### config.mk
export PLATFORM = asap7
export DESIGN_NAME = ddr_wr_data_sched
export DESIGN_NICKNAME = d
export VERILOG_FILES = /design/src/rtl/ddr_wr_data_sched.sv
export SDC_FILE = /design/constraint.sdc
export NUM_CORES = 1
export LEC_CHECK = 0
export CAP_MARGIN = 20
export CORE_ASPECT_RATIO = 0.75
export CORE_MARGIN = 0.75
export CORE_UTILIZATION = 30
export CORNER = TC
export CTS_CLUSTER_SIZE = 10
export DETAILED_ROUTE_END_ITERATION = 16
export DONT_BUFFER_PORTS = 1
export PLACE_DENSITY = 0.54
export SLEW_MARGIN = 20
export SYNTH_ARGS = -nofsm -noshare
export SYNTH_HDL_FRONTEND = slang
export SYNTH_SLANG_ARGS = --single-unit
### constraint.sdc
# times in ps, capacitances in fF
create_clock -name CK_t -period 620 [get_ports CK_t]
set_input_delay 0 -clock CK_t [delete_from_list [all_inputs] [get_ports CK_t]]
set_output_delay 0 -clock CK_t [all_outputs]
set_load 0.5 [all_outputs]
### src/rtl/ddr_wr_data_sched.sv
// Write-data scheduler: in-order FIFO of host bursts, launched to the DQ/DQS
// driver cwl - wr_pre clocks after each WR command via a one-hot shift register.
module ddr_wr_data_sched #(
    parameter int unsigned DATA_W  = 64,
    parameter int unsigned DEPTH   = 8,
    parameter int unsigned CWL_MAX = 24
) (
    input  logic                     CK_t,
    input  logic                     reset,
    input  logic                     host_wr_valid,
    output logic                     host_wr_ready,
    input  logic [DATA_W-1:0]        host_data,
    input  logic [3:0]               host_bl,
    input  logic                     wr_cmd_issued,
    input  logic [4:0]               cwl,
    input  logic [1:0]               wr_pre,
    output logic                     wr_rdy,
    output logic [DATA_W-1:0]        wr_data,
    output logic [3:0]               wr_bl,
    output logic [$clog2(DEPTH):0]   fifo_count,
    output logic                     underflow,
    output logic                     cmd_collide
);

    localparam int unsigned PTR_W = $clog2(DEPTH);
    localparam int unsigned CNT_W = PTR_W + 1;
    localparam int unsigned IDX_W = $clog2(CWL_MAX);
    localparam int unsigned ENT_W = DATA_W + 4;
    localparam int unsigned DLY_W = 7;

    logic [ENT_W-1:0]   mem [DEPTH];
    logic [PTR_W-1:0]   wr_ptr;
    logic [PTR_W-1:0]   rd_ptr;
    logic               full;
    logic               empty;
    logic               push;
    logic               pop;

    logic [CWL_MAX-1:0] launch_sr;
    logic [CWL_MAX-1:0] launch_shift;
    logic [CWL_MAX-1:0] launch_next;
    logic [CWL_MAX-1:0] set_mask;
    logic               fire;
    logic               collide_now;

    logic [DLY_W-1:0]   d_raw;
    logic [DLY_W-1:0]   d_val;
    logic [IDX_W-1:0]   d_idx;

    assign full          = (fifo_count == CNT_W'(DEPTH));
    assign empty         = (fifo_count == '0);
    assign host_wr_ready = !full;
    assign push          = host_wr_valid && !full;
    assign pop           = fire && !empty;

    // Launch delay cwl - wr_pre, clamped to 1..CWL_MAX (bit 6 set means negative).
    always_comb begin
        d_raw = {2'b00, cwl} - {5'b00000, wr_pre};
        d_val = d_raw;
        if (d_raw[DLY_W-1] || (d_raw == '0)) begin
            d_val = DLY_W'(1);
        end else if (d_raw > DLY_W'(CWL_MAX)) begin
            d_val = DLY_W'(CWL_MAX);
        end
        d_idx = IDX_W'(d_val - DLY_W'(1));
    end

    // A new command lands in the shifted vector; fire looks at the value being
    // loaded so that a delay of 1 launches on the very next clock.
    always_comb begin
        launch_shift = launch_sr >> 1;
        set_mask     = '0;
        for (int unsigned i = 0; i < CWL_MAX; i++) begin
            set_mask[i] = (d_idx == IDX_W'(i));
        end
        collide_now = wr_cmd_issued && ((launch_shift & set_mask) != '0);
        launch_next = wr_cmd_issued ? (launch_shift | set_mask) : launch_shift;
        fire        = launch_next[0];
    end

    // Payload storage needs no reset; only pointers and count define validity.
    always_ff @(posedge CK_t) begin
        if (push) begin
            mem[wr_ptr] <= {host_bl, host_data};
        end
    end

    always_ff @(posedge CK_t or posedge reset) begin
        if (reset) begin
            wr_ptr      <= '0;
            rd_ptr      <= '0;
            fifo_count  <= '0;
            launch_sr   <= '0;
            wr_rdy      <= 1'b0;
            wr_data     <= '0;
            wr_bl       <= '0;
            underflow   <= 1'b0;
            cmd_collide <= 1'b0;
        end else begin
            launch_sr <= launch_next;
            wr_rdy    <= pop;
            if (push) begin
                wr_ptr <= wr_ptr + PTR_W'(1);
            end
            if (pop) begin
                rd_ptr  <= rd_ptr + PTR_W'(1);
                wr_data <= mem[rd_ptr][DATA_W-1:0];
                wr_bl   <= mem[rd_ptr][ENT_W-1:DATA_W];
            end
            case ({push, pop})
                2'b10:   fifo_count <= fifo_count + CNT_W'(1);
                2'b01:   fifo_count <= fifo_count - CNT_W'(1);
                default: fifo_count <= fifo_count;
            endcase
            if (fire && empty) begin
                underflow <= 1'b1;
            end
            if (collide_now) begin
                cmd_collide <= 1'b1;
            end
        end
    end

endmodule

==> qor.yml, run 1 <==
clock_network:
  cts_resized: 0
  clockBufferDepth: 3
  cts_setup_buffers: 0
  cts-hold-fix-buffers: 539
  htreeDepth: 3
  cts-buffers-inserted: 74
  clk_latency_ps: 91
  path_clk_slew_ps: 13
  cts_tree: "done"
  cts_sinks: 648
  cts-root-buf: "BUFx16f"
critical_path:
  worstPathMaxFanout: 13
  worstPathArrival_ps: 581
  timing.rr.end: "wr_data[38]"
  r2r_start: "rd_ptr[1]"
  critPathRequiredTime_ps: 685
  worstSetupStartpointType: "input pin"
  reg2reg_depth: 8
  crit_type: "input pin to register"
  crit_path_end_kind: "register"
  reg2reg_slack_ps: 154
timing:
  tightest_slew_ps: 267
  finClkSkew_ps: 10.4
  finalCritPeriodShare_pct: 83.2
  setup_viol: 0
  slew_violations: 0
  final.min_clock_period_ps: 516
  worst_slew_margin_rel_pct: 16.6
  worst_slack_ps: 104
  fmax_mhz: 1940
  fin_setup_tns_ps: 0
  rsz0062_at_grt: "no"
  finalHoldViolations: 0
grt:
  busiest_layer: "M2"
  grtUsagem3_pct: 15.0
  grt_pass1_wl_um: 15300
  grt_usage_pct: 7.65
  grt_max_degree: 164
  gr-usage-m4_pct: 1.45
  grt_overflow: 0
  use_m2_pct: 19.4
  grt_pass1_vias: 27500
pwr:
  power_mw: 7.92
  p_leak_nw: 408
  ir_drop_v: 0.00561
  power_density_nw_per_um2: 15500
final_layout:
  fin_util_pct: 35.6
  stdcell_area_um2: 510
  insertedDiodeCount: 0
  drive_gt1_share_pct: 30.3
  nets: 3951
  area_growth_pct: 17.9
route:
  detail_route.iter0.violations: 683
  drc: 0
  dr.pass1.iters: 4
  vias: 30100
  avgRoutedWirePerCell_um: 2.38
  drt_wl_total_um: 10100
  ant_nets: 0
  vias_per_cell: 7.13
synthesis:
  syn_inst: 3366
  yosysSeqAreaShare_pct: 45.8
  synth_warnings: 1
  synth_top_area_share_pct: 36.7
  ys.flop_type: "DFFHQNx1"
  ys_top_cells_by_area: "DFFHQNx1 (37%), AO21x1 (14%), NOR2x1 (11%)"
  yosysMostFrequentCell: "AO21x1"
  synth.distinct_cells: 48
  synth_top_cells_by_count: "AO21x1 (701), NOR2x1 (549), DFFHQNx1 (544)"
  syn_avg_cell_area_um2: 0.128
  yosysTopAreaCell: "DFFHQNx1"
  ys_seq_elements: 648
  async_reset_ff_share_pct: 16.0
  syn_area_um2: 432
place:
  portBuffers: 0
  placed_area_um2: 432
  dp_hpwl_um: 5450
  dpl_worst_slack_ps: 86.5
  gp_congestion: 0.528
worst_hold_path:
  hp-class: "input pin to asynchronous set/reset pin"
die:
  coreArea_um2: 1430
  die_w_um: 45.3
  io_pins: 155
  start_util_pct: 30.2
  die_h_um: 34.4
  num_rows: 121
  die-area_um2: 1560
status:
  outcome: "finished clean"
flow_run:
  drv_cap: 0
-- critical path, stage by stage --
cell and delay, ps:
BUFx2 15, BUFx2 23, INVx1 12, NAND2x1 13, FAx1 129, BUFx2 30
BUFx3 23, AO21x1 25, AOI22x1 31, OR3x1 56, OAI21x1 30, AND3x1 29
FAx1 78, AO21x1 37, AO32x1 33, AOI211x1 14
-- where the power goes --
group | leakage [nW] | internal, mW | total [mW] | switching [mW]
logic | 208 | 1.80 | 3.23 | 1.43
clock network | 57.3 | 1.26 | 1.81 | 0.549
registers | 143 | 2.40 | 2.88 | 0.480
total | 408 | 5.46 | 7.92 | 2.46
-- kinds of logic after synthesis --
kind of cell / synth area share (%)
DFF: 45.8
and+or+nand+nor: 20.2
xor gates and xnor gates: 0.415
other: 0.0101
buffers and inverters: 8.38
adders and majority gates: 0.0945
AOI/OAI and AO/OA: 25.1
-- layout by cell type (no fill, tap or decap), types with 9 or more instances in the layout --
cell,synthesis,routed
AO21x1,701,701
NAND2x1,152,152
AND4x1,9,9
TIEHIx1,1,104
OR3x1,19,19
OR4x2,10,10
AND3x1,11,11
AND2x2,149,149
BUFx2,227,586
INVx1,370,367
OR4x1,64,64
NOR2x1,549,549
BUFx24,0,70
OAI21x1,84,84
BUFx16f,0,11
DFFASRHQNx1,104,104
DFFHQNx1,544,544
BUFx3,25,14
OA211x2,278,278
BUFx6f,6,21
-- layout make-up --
type	count	area [um2]
Tie cell	104	4.55
Tap cell	303	8.84
Multi-Input combinational cell	2086	198
Timing Repair Buffer	585	46.8
Inverter	371	16.3
Fill cell	6901	921
Sequential cell	648	198
Clock buffer	124	35.7
Clock inverter	5	1.43
-- registers in the layout, summed over array words and instances (netlist names) --
signal       flops
fifo_count       4
wr_data         64
launch_sr       23
wr_bl            4
wr_rdy           1
cmd_collide      1
wr_ptr           3
underflow        1
mem            544
rd_ptr           3
-- metal layers --
| layer | part of all wire, % | wire length (um) |
|---|---|---|
| M2 | 45 | 4570 |
| M3 | 47 | 4680 |
| M4 | 5.6 | 565 |
| M5 | 2.4 | 241 |
| M6 | 0 | 0 |
| M7 | 0 | 0 |
-- worst max-delay path by stage --
stage	start	end	slack, ps	depth (start not counted)
finish	cwl[0]	fifo_count[1]	104	16
global route	cwl[0]	fifo_count[1]	89	16
CTS	cwl[0]	fifo_count[1]	129	16
detailed placement	cwl[0]	fifo_count[1]	87	13
global placement	cwl[0]	fifo_count[1]	89	13
floorplan	cwl[0]	fifo_count[1]	142	13
-- stage by stage --
stage	hold WS (ps)	std cells
global route	3.02	4226
CTS	0.139	4222
detailed placement	8.91	3554
finish	2.35	4226
floorplan	8.20	3469
global placement	8.58	3554
No activity file was read; power rests on OpenSTA's default activity.
==> run 2, diff against run 1 <==
--- a/config.mk
+++ b/config.mk
@@ -13,7 +13,7 @@
 export CTS_CLUSTER_SIZE = 10
 export DETAILED_ROUTE_END_ITERATION = 16
 export DONT_BUFFER_PORTS = 1
-export PLACE_DENSITY = 0.54
+export PLACE_DENSITY = 0.56
 export SLEW_MARGIN = 20
 export SYNTH_ARGS = -nofsm -noshare
 export SYNTH_HDL_FRONTEND = slang
==> constraint.sdc (replaced) <==
# times in ps, capacitances in fF
create_clock -name CK_t -period 460 [get_ports CK_t]
set_input_delay 0 -clock CK_t [delete_from_list [all_inputs] [get_ports CK_t]]
set_output_delay 0 -clock CK_t [all_outputs]
set_load 0.5 [all_outputs]
==> qor.yml, run 2 (synthesized netlist as in run 1, its figures left out) <==
grt:
  grt_max_degree: 162
  grt_pass1_vias: 27500
  grt_usage_pct: 7.55
  grt_pass1_wl_um: 15100
  grt_overflow: 0
route:
  drt_wl_total_um: 9890
  dr.pass1.iters: 4
  vias: 30000
  m4_length_um: 595
  drc: 0
  ant_nets: 0
  vias_per_cell: 7.12
  wl_m3_um: 4650
  detail_route.iter0.violations: 735
  drt-m2-wl_um: 4460
  avgRoutedWirePerCell_um: 2.35
timing:
  finClkSkew_ps: 8.51
  worst_slack_ps: 21.3
  tightest_slew_ps: 213
  finalHoldViolations: 0
  fmax_mhz: 2280
  fin_setup_tns_ps: 0
  whs_ps: 10.7
  rsz0062_at_grt: "no"
  finalCritPeriodShare_pct: 95.4
  worst_slew_margin_rel_pct: 33.5
  final.min_clock_period_ps: 439
  slew_violations: 0
  setup_viol: 0
place:
  gp_congestion: 0.530
  portBuffers: 0
  dp.cells: 3569
  dp_hpwl_um: 5520
  dpl_worst_slack_ps: 20.6
final_layout:
  insertedDiodeCount: 0
  drive_gt1_share_pct: 30.2
  area_growth_pct: 17.9
  layout_commonest_cell: "AO21x1"
  stdcell_count: 4216
  top_register: "mem"
  nFillCells: 6883
  largest_reg_flops: 544
  nets: 3950
  reg_top3: "mem (544), wr_data (64), launch_sr (23)"
  layout_common_cells: "AO21x1 (701), BUFx2 (567), NOR2x1 (549)"
critical_path:
  critPathRequiredTime_ps: 541
  worstSetupStartpointType: "register"
  crit_path_end_kind: "register"
  worstPathArrival_ps: 519
  reg2reg_depth: 10
  worstPathMaxFanout: 43
  crit_type: "register to register"
die:
  die_w_um: 45.3
  die_h_um: 34.4
  io_pins: 155
  die-area_um2: 1560
  coreArea_um2: 1430
  num_rows: 121
  start_util_pct: 30.2
clock_network:
  path_clk_slew_ps: 12
  cts_resized: 0
  cts_tree: "done"
  htreeDepth: 3
  clockBufferDepth: 3
  cts-buffers-inserted: 74
  clk_latency_ps: 92
  cts_sinks: 648
  cts-root-buf: "BUFx16f"
pwr:
  power_density_nw_per_um2: 20800
  p_leak_nw: 412
  ir_drop_v: 0.00590
worst_hold_path:
  hp-class: "input pin to register"
  whs_path_depth: 6
flow_run:
  drv_cap: 0
status:
  outcome: "finished clean"
run 2: cell types whose count changed in the layout (fill, tap and decap cells not counted), moves of 2 or more:
cell	previous run	this run
BUFx24	70	75
BUFx2	586	567
CKINVDCx12	3	0
BUFx3	14	23
BUFx16f	11	9
run 2: critical path: stages, from the launching register on:
cell and delay [ps]:
DFFASRHQNx1 73, AND3x2 33, NAND2x1 30, NAND2x2 19
BUFx2 33, OR3x1 50, NOR2x2 41, BUFx10 41
NOR2x1 23, AO21x1 26, BUFx2 20
run 2: metrics by stage:
stage	power (mW)	cell area, um2	util (%)
floorplan	7.56	437	-
global placement	7.94	435	30.4
detailed placement	7.95	435	30.4
CTS	10.7	510	35.6
global route	11.0	510	35.6
finish	10.6	510	35.6
run 2: metal layers:
| metal | part of all wire [%] | global-route usage [%] |
|---|---|---|
| M7 | 0 | 0 |
| M4 | 6.0 | 1.64 |
| M6 | 0 | 0 |
| M2 | 45 | 19.0 |
| M3 | 47 | 15.0 |
| M5 | 1.9 | 1.11 |
run 2: power by group:
group	switching (mW)	internal, mW
combinational	1.93	2.42
sequential	0.636	3.23
clock	0.710	1.70
total	3.27	7.34
run 2: path summary, 6_finish.rpt:
path / from / to / slack [ps]
setup reg to reg: fifo_count[1] / mem[7][12] / 21
setup / recovery: fifo_count[1] / mem[7][12] / 21
hold reg to reg: launch_sr[13] / launch_sr[12] / 51
min in group asynchronous: reset / wr_data[62] / 15
hold / removal: host_data[5] / mem[5][5] / 11
max in group asynchronous: reset / wr_data[2] / 382
run 2: final cells by class:
class                           instances  area (um2)  area share [%]
Clock buffer                          118        35.7            7.00
Clock inverter                          2       0.292          0.0572
Inverter                              371        16.4            3.22
Multi-Input combinational cell       2086         198            38.8
Sequential cell                       648         198            38.9
Tap cell                              303        8.84            1.73
Tie cell                              104        4.55           0.893
Timing Repair Buffer                  584        47.8            9.39
run 2: repair_timing:
item,CTS,global route
hold buffers,527,0
hold endpoints to repair,683,0
setup buffers,0,0
endpoints found under the setup margin,0,0
==> run 3, diff against run 2 <==
--- a/config.mk
+++ b/config.mk
@@ -8,12 +8,12 @@
 export CAP_MARGIN = 20
 export CORE_ASPECT_RATIO = 0.75
 export CORE_MARGIN = 0.75
-export CORE_UTILIZATION = 30
+export CORE_UTILIZATION = 55
 export CORNER = TC
 export CTS_CLUSTER_SIZE = 10
 export DETAILED_ROUTE_END_ITERATION = 16
 export DONT_BUFFER_PORTS = 1
-export PLACE_DENSITY = 0.56
+export PLACE_DENSITY = 0.84
 export SLEW_MARGIN = 20
 export SYNTH_ARGS = -nofsm -noshare
 export SYNTH_HDL_FRONTEND = slang
==> qor.yml, run 3 (synthesized netlist as in run 1, its figures left out) <==
status:
  outcome: "finished clean"
final_layout:
  insertedDiodeCount: 0
  reg_top3: "mem (544), wr_data (64), launch_sr (23)"
  fin_util_pct: 64.5
  stdcell_area_um2: 502
  area_growth_pct: 16.1
  drive_gt1_share_pct: 30.9
  largest_reg_flops: 544
  nets: 3998
  layout_commonest_cell: "AO21x1"
  layout_common_cells: "AO21x1 (701), BUFx2 (605), NOR2x1 (549)"
  stdcell_count: 4181
  top_register: "mem"
timing:
  whs_ps: 5.48
  rsz0062_at_grt: "no"
  slew_violations: 0
  fin_setup_tns_ps: 0
  finalHoldViolations: 0
  finalCritPeriodShare_pct: 96.1
  tightest_slew_ps: 256
  final.min_clock_period_ps: 442
  finClkSkew_ps: 9.53
  setup_viol: 0
  fmax_mhz: 2260
  worst_slack_ps: 17.8
  worst_slew_margin_rel_pct: 20.1
route:
  dr.pass1.iters: 4
  vias: 30800
  ant_nets: 0
  drc: 0
  detail_route.iter0.violations: 739
  drt_wl_total_um: 8780
  avgRoutedWirePerCell_um: 2.10
  vias_per_cell: 7.38
grt:
  grt_pass1_wl_um: 14000
  gr-usage-m4_pct: 2.83
  grt_usage_pct: 12.0
  grt_overflow: 0
  grtUsagem3_pct: 24.6
  use_m2_pct: 29.4
  grt_pass1_vias: 28400
  grt_max_degree: 185
  busiest_layer: "M2"
critical_path:
  worstPathMaxFanout: 129
  crit_type: "register to register"
  reg2reg_slack_ps: 18
  critPathRequiredTime_ps: 531
  worstSetupStartpointType: "register"
  worstPathArrival_ps: 513
  crit_path_end_kind: "register"
place:
  portBuffers: 0
  dp.cells: 3493
  placed_area_um2: 433
  dp_hpwl_um: 4830
  dpl_worst_slack_ps: 8.73
  gp_congestion: 0.555
clock_network:
  path_clk_slew_ps: 11
  clk_latency_ps: 99
  cts_tree: "done"
  clockBufferDepth: 3
  cts-buffers-inserted: 74
  cts-root-buf: "BUFx8"
  cts_setup_buffers: 0
  htreeDepth: 3
  cts_sinks: 648
pwr:
  ir_drop_v: 0.00972
  p_leak_nw: 399
  power_density_nw_per_um2: 20100
  power_mw: 10.1
die:
  die_w_um: 33.9
  die_h_um: 25.8
  coreArea_um2: 777
  io_pins: 155
  die-area_um2: 873
  num_rows: 89
  start_util_pct: 55.6
flow_run:
  drv_cap: 0
worst_hold_path:
  hp-class: "input pin to register"
==> run 3: per-layer routing <==
| metal | wire, um | vias up |
|---|---|---|
| M7 | 1 | - |
| M6 | 0 | 2 |
| M5 | 182 | 2 |
| M4 | 1020 | 248 |
| M3 | 4250 | 1930 |
| M2 | 3320 | 16500 |
| M1 | - | 12100 |
==> run 3: final timing paths <==
check,startpoint,end,depth (start not counted)
setup / recovery,rd_ptr[1],wr_data[29],7
hold / removal,host_data[38],mem[3][38],6
setup reg to reg,rd_ptr[1],wr_data[29],7
hold reg to reg,launch_sr[8],launch_sr[7],1
max in group asynchronous,reset,wr_data[29],9
min in group asynchronous,reset,wr_data[38],8
==> run 3: final cells by class <==
class / count / area, um2
Tap cell: 223 / 6.50
Fill cell: 3792 / 276
Timing Repair Buffer: 632 / 51.2
Multi-Input combinational cell: 2086 / 198
Clock buffer: 116 / 26.8
Clock inverter: 1 / 0.146
Inverter: 371 / 16.4
Sequential cell: 648 / 198
Tie cell: 104 / 4.55
==> run 3: what timing repair did <==
item | CTS | global route
setup endpoints to repair | 0 | 0
hold buffers | 566 | 4
hold endpoints to repair | 680 | 17
==> run 3: power breakdown <==
part | switching, mW | internal [mW] | leakage (nW)
Clock | 0.679 | 1.18 | 40.8
Combinational | 1.92 | 2.43 | 215
Sequential | 0.646 | 3.23 | 143
Total | 3.24 | 6.84 | 399
==> run 3: critical path, cell delays in order, from the launching register on <==
cell,delay [ps]
DFFASRHQNx1,102
BUFx24,56
NAND2x1,47
OA211x2,35
INVx1,9
OA211x2,34
OR4x1,42
OAI21x1,10
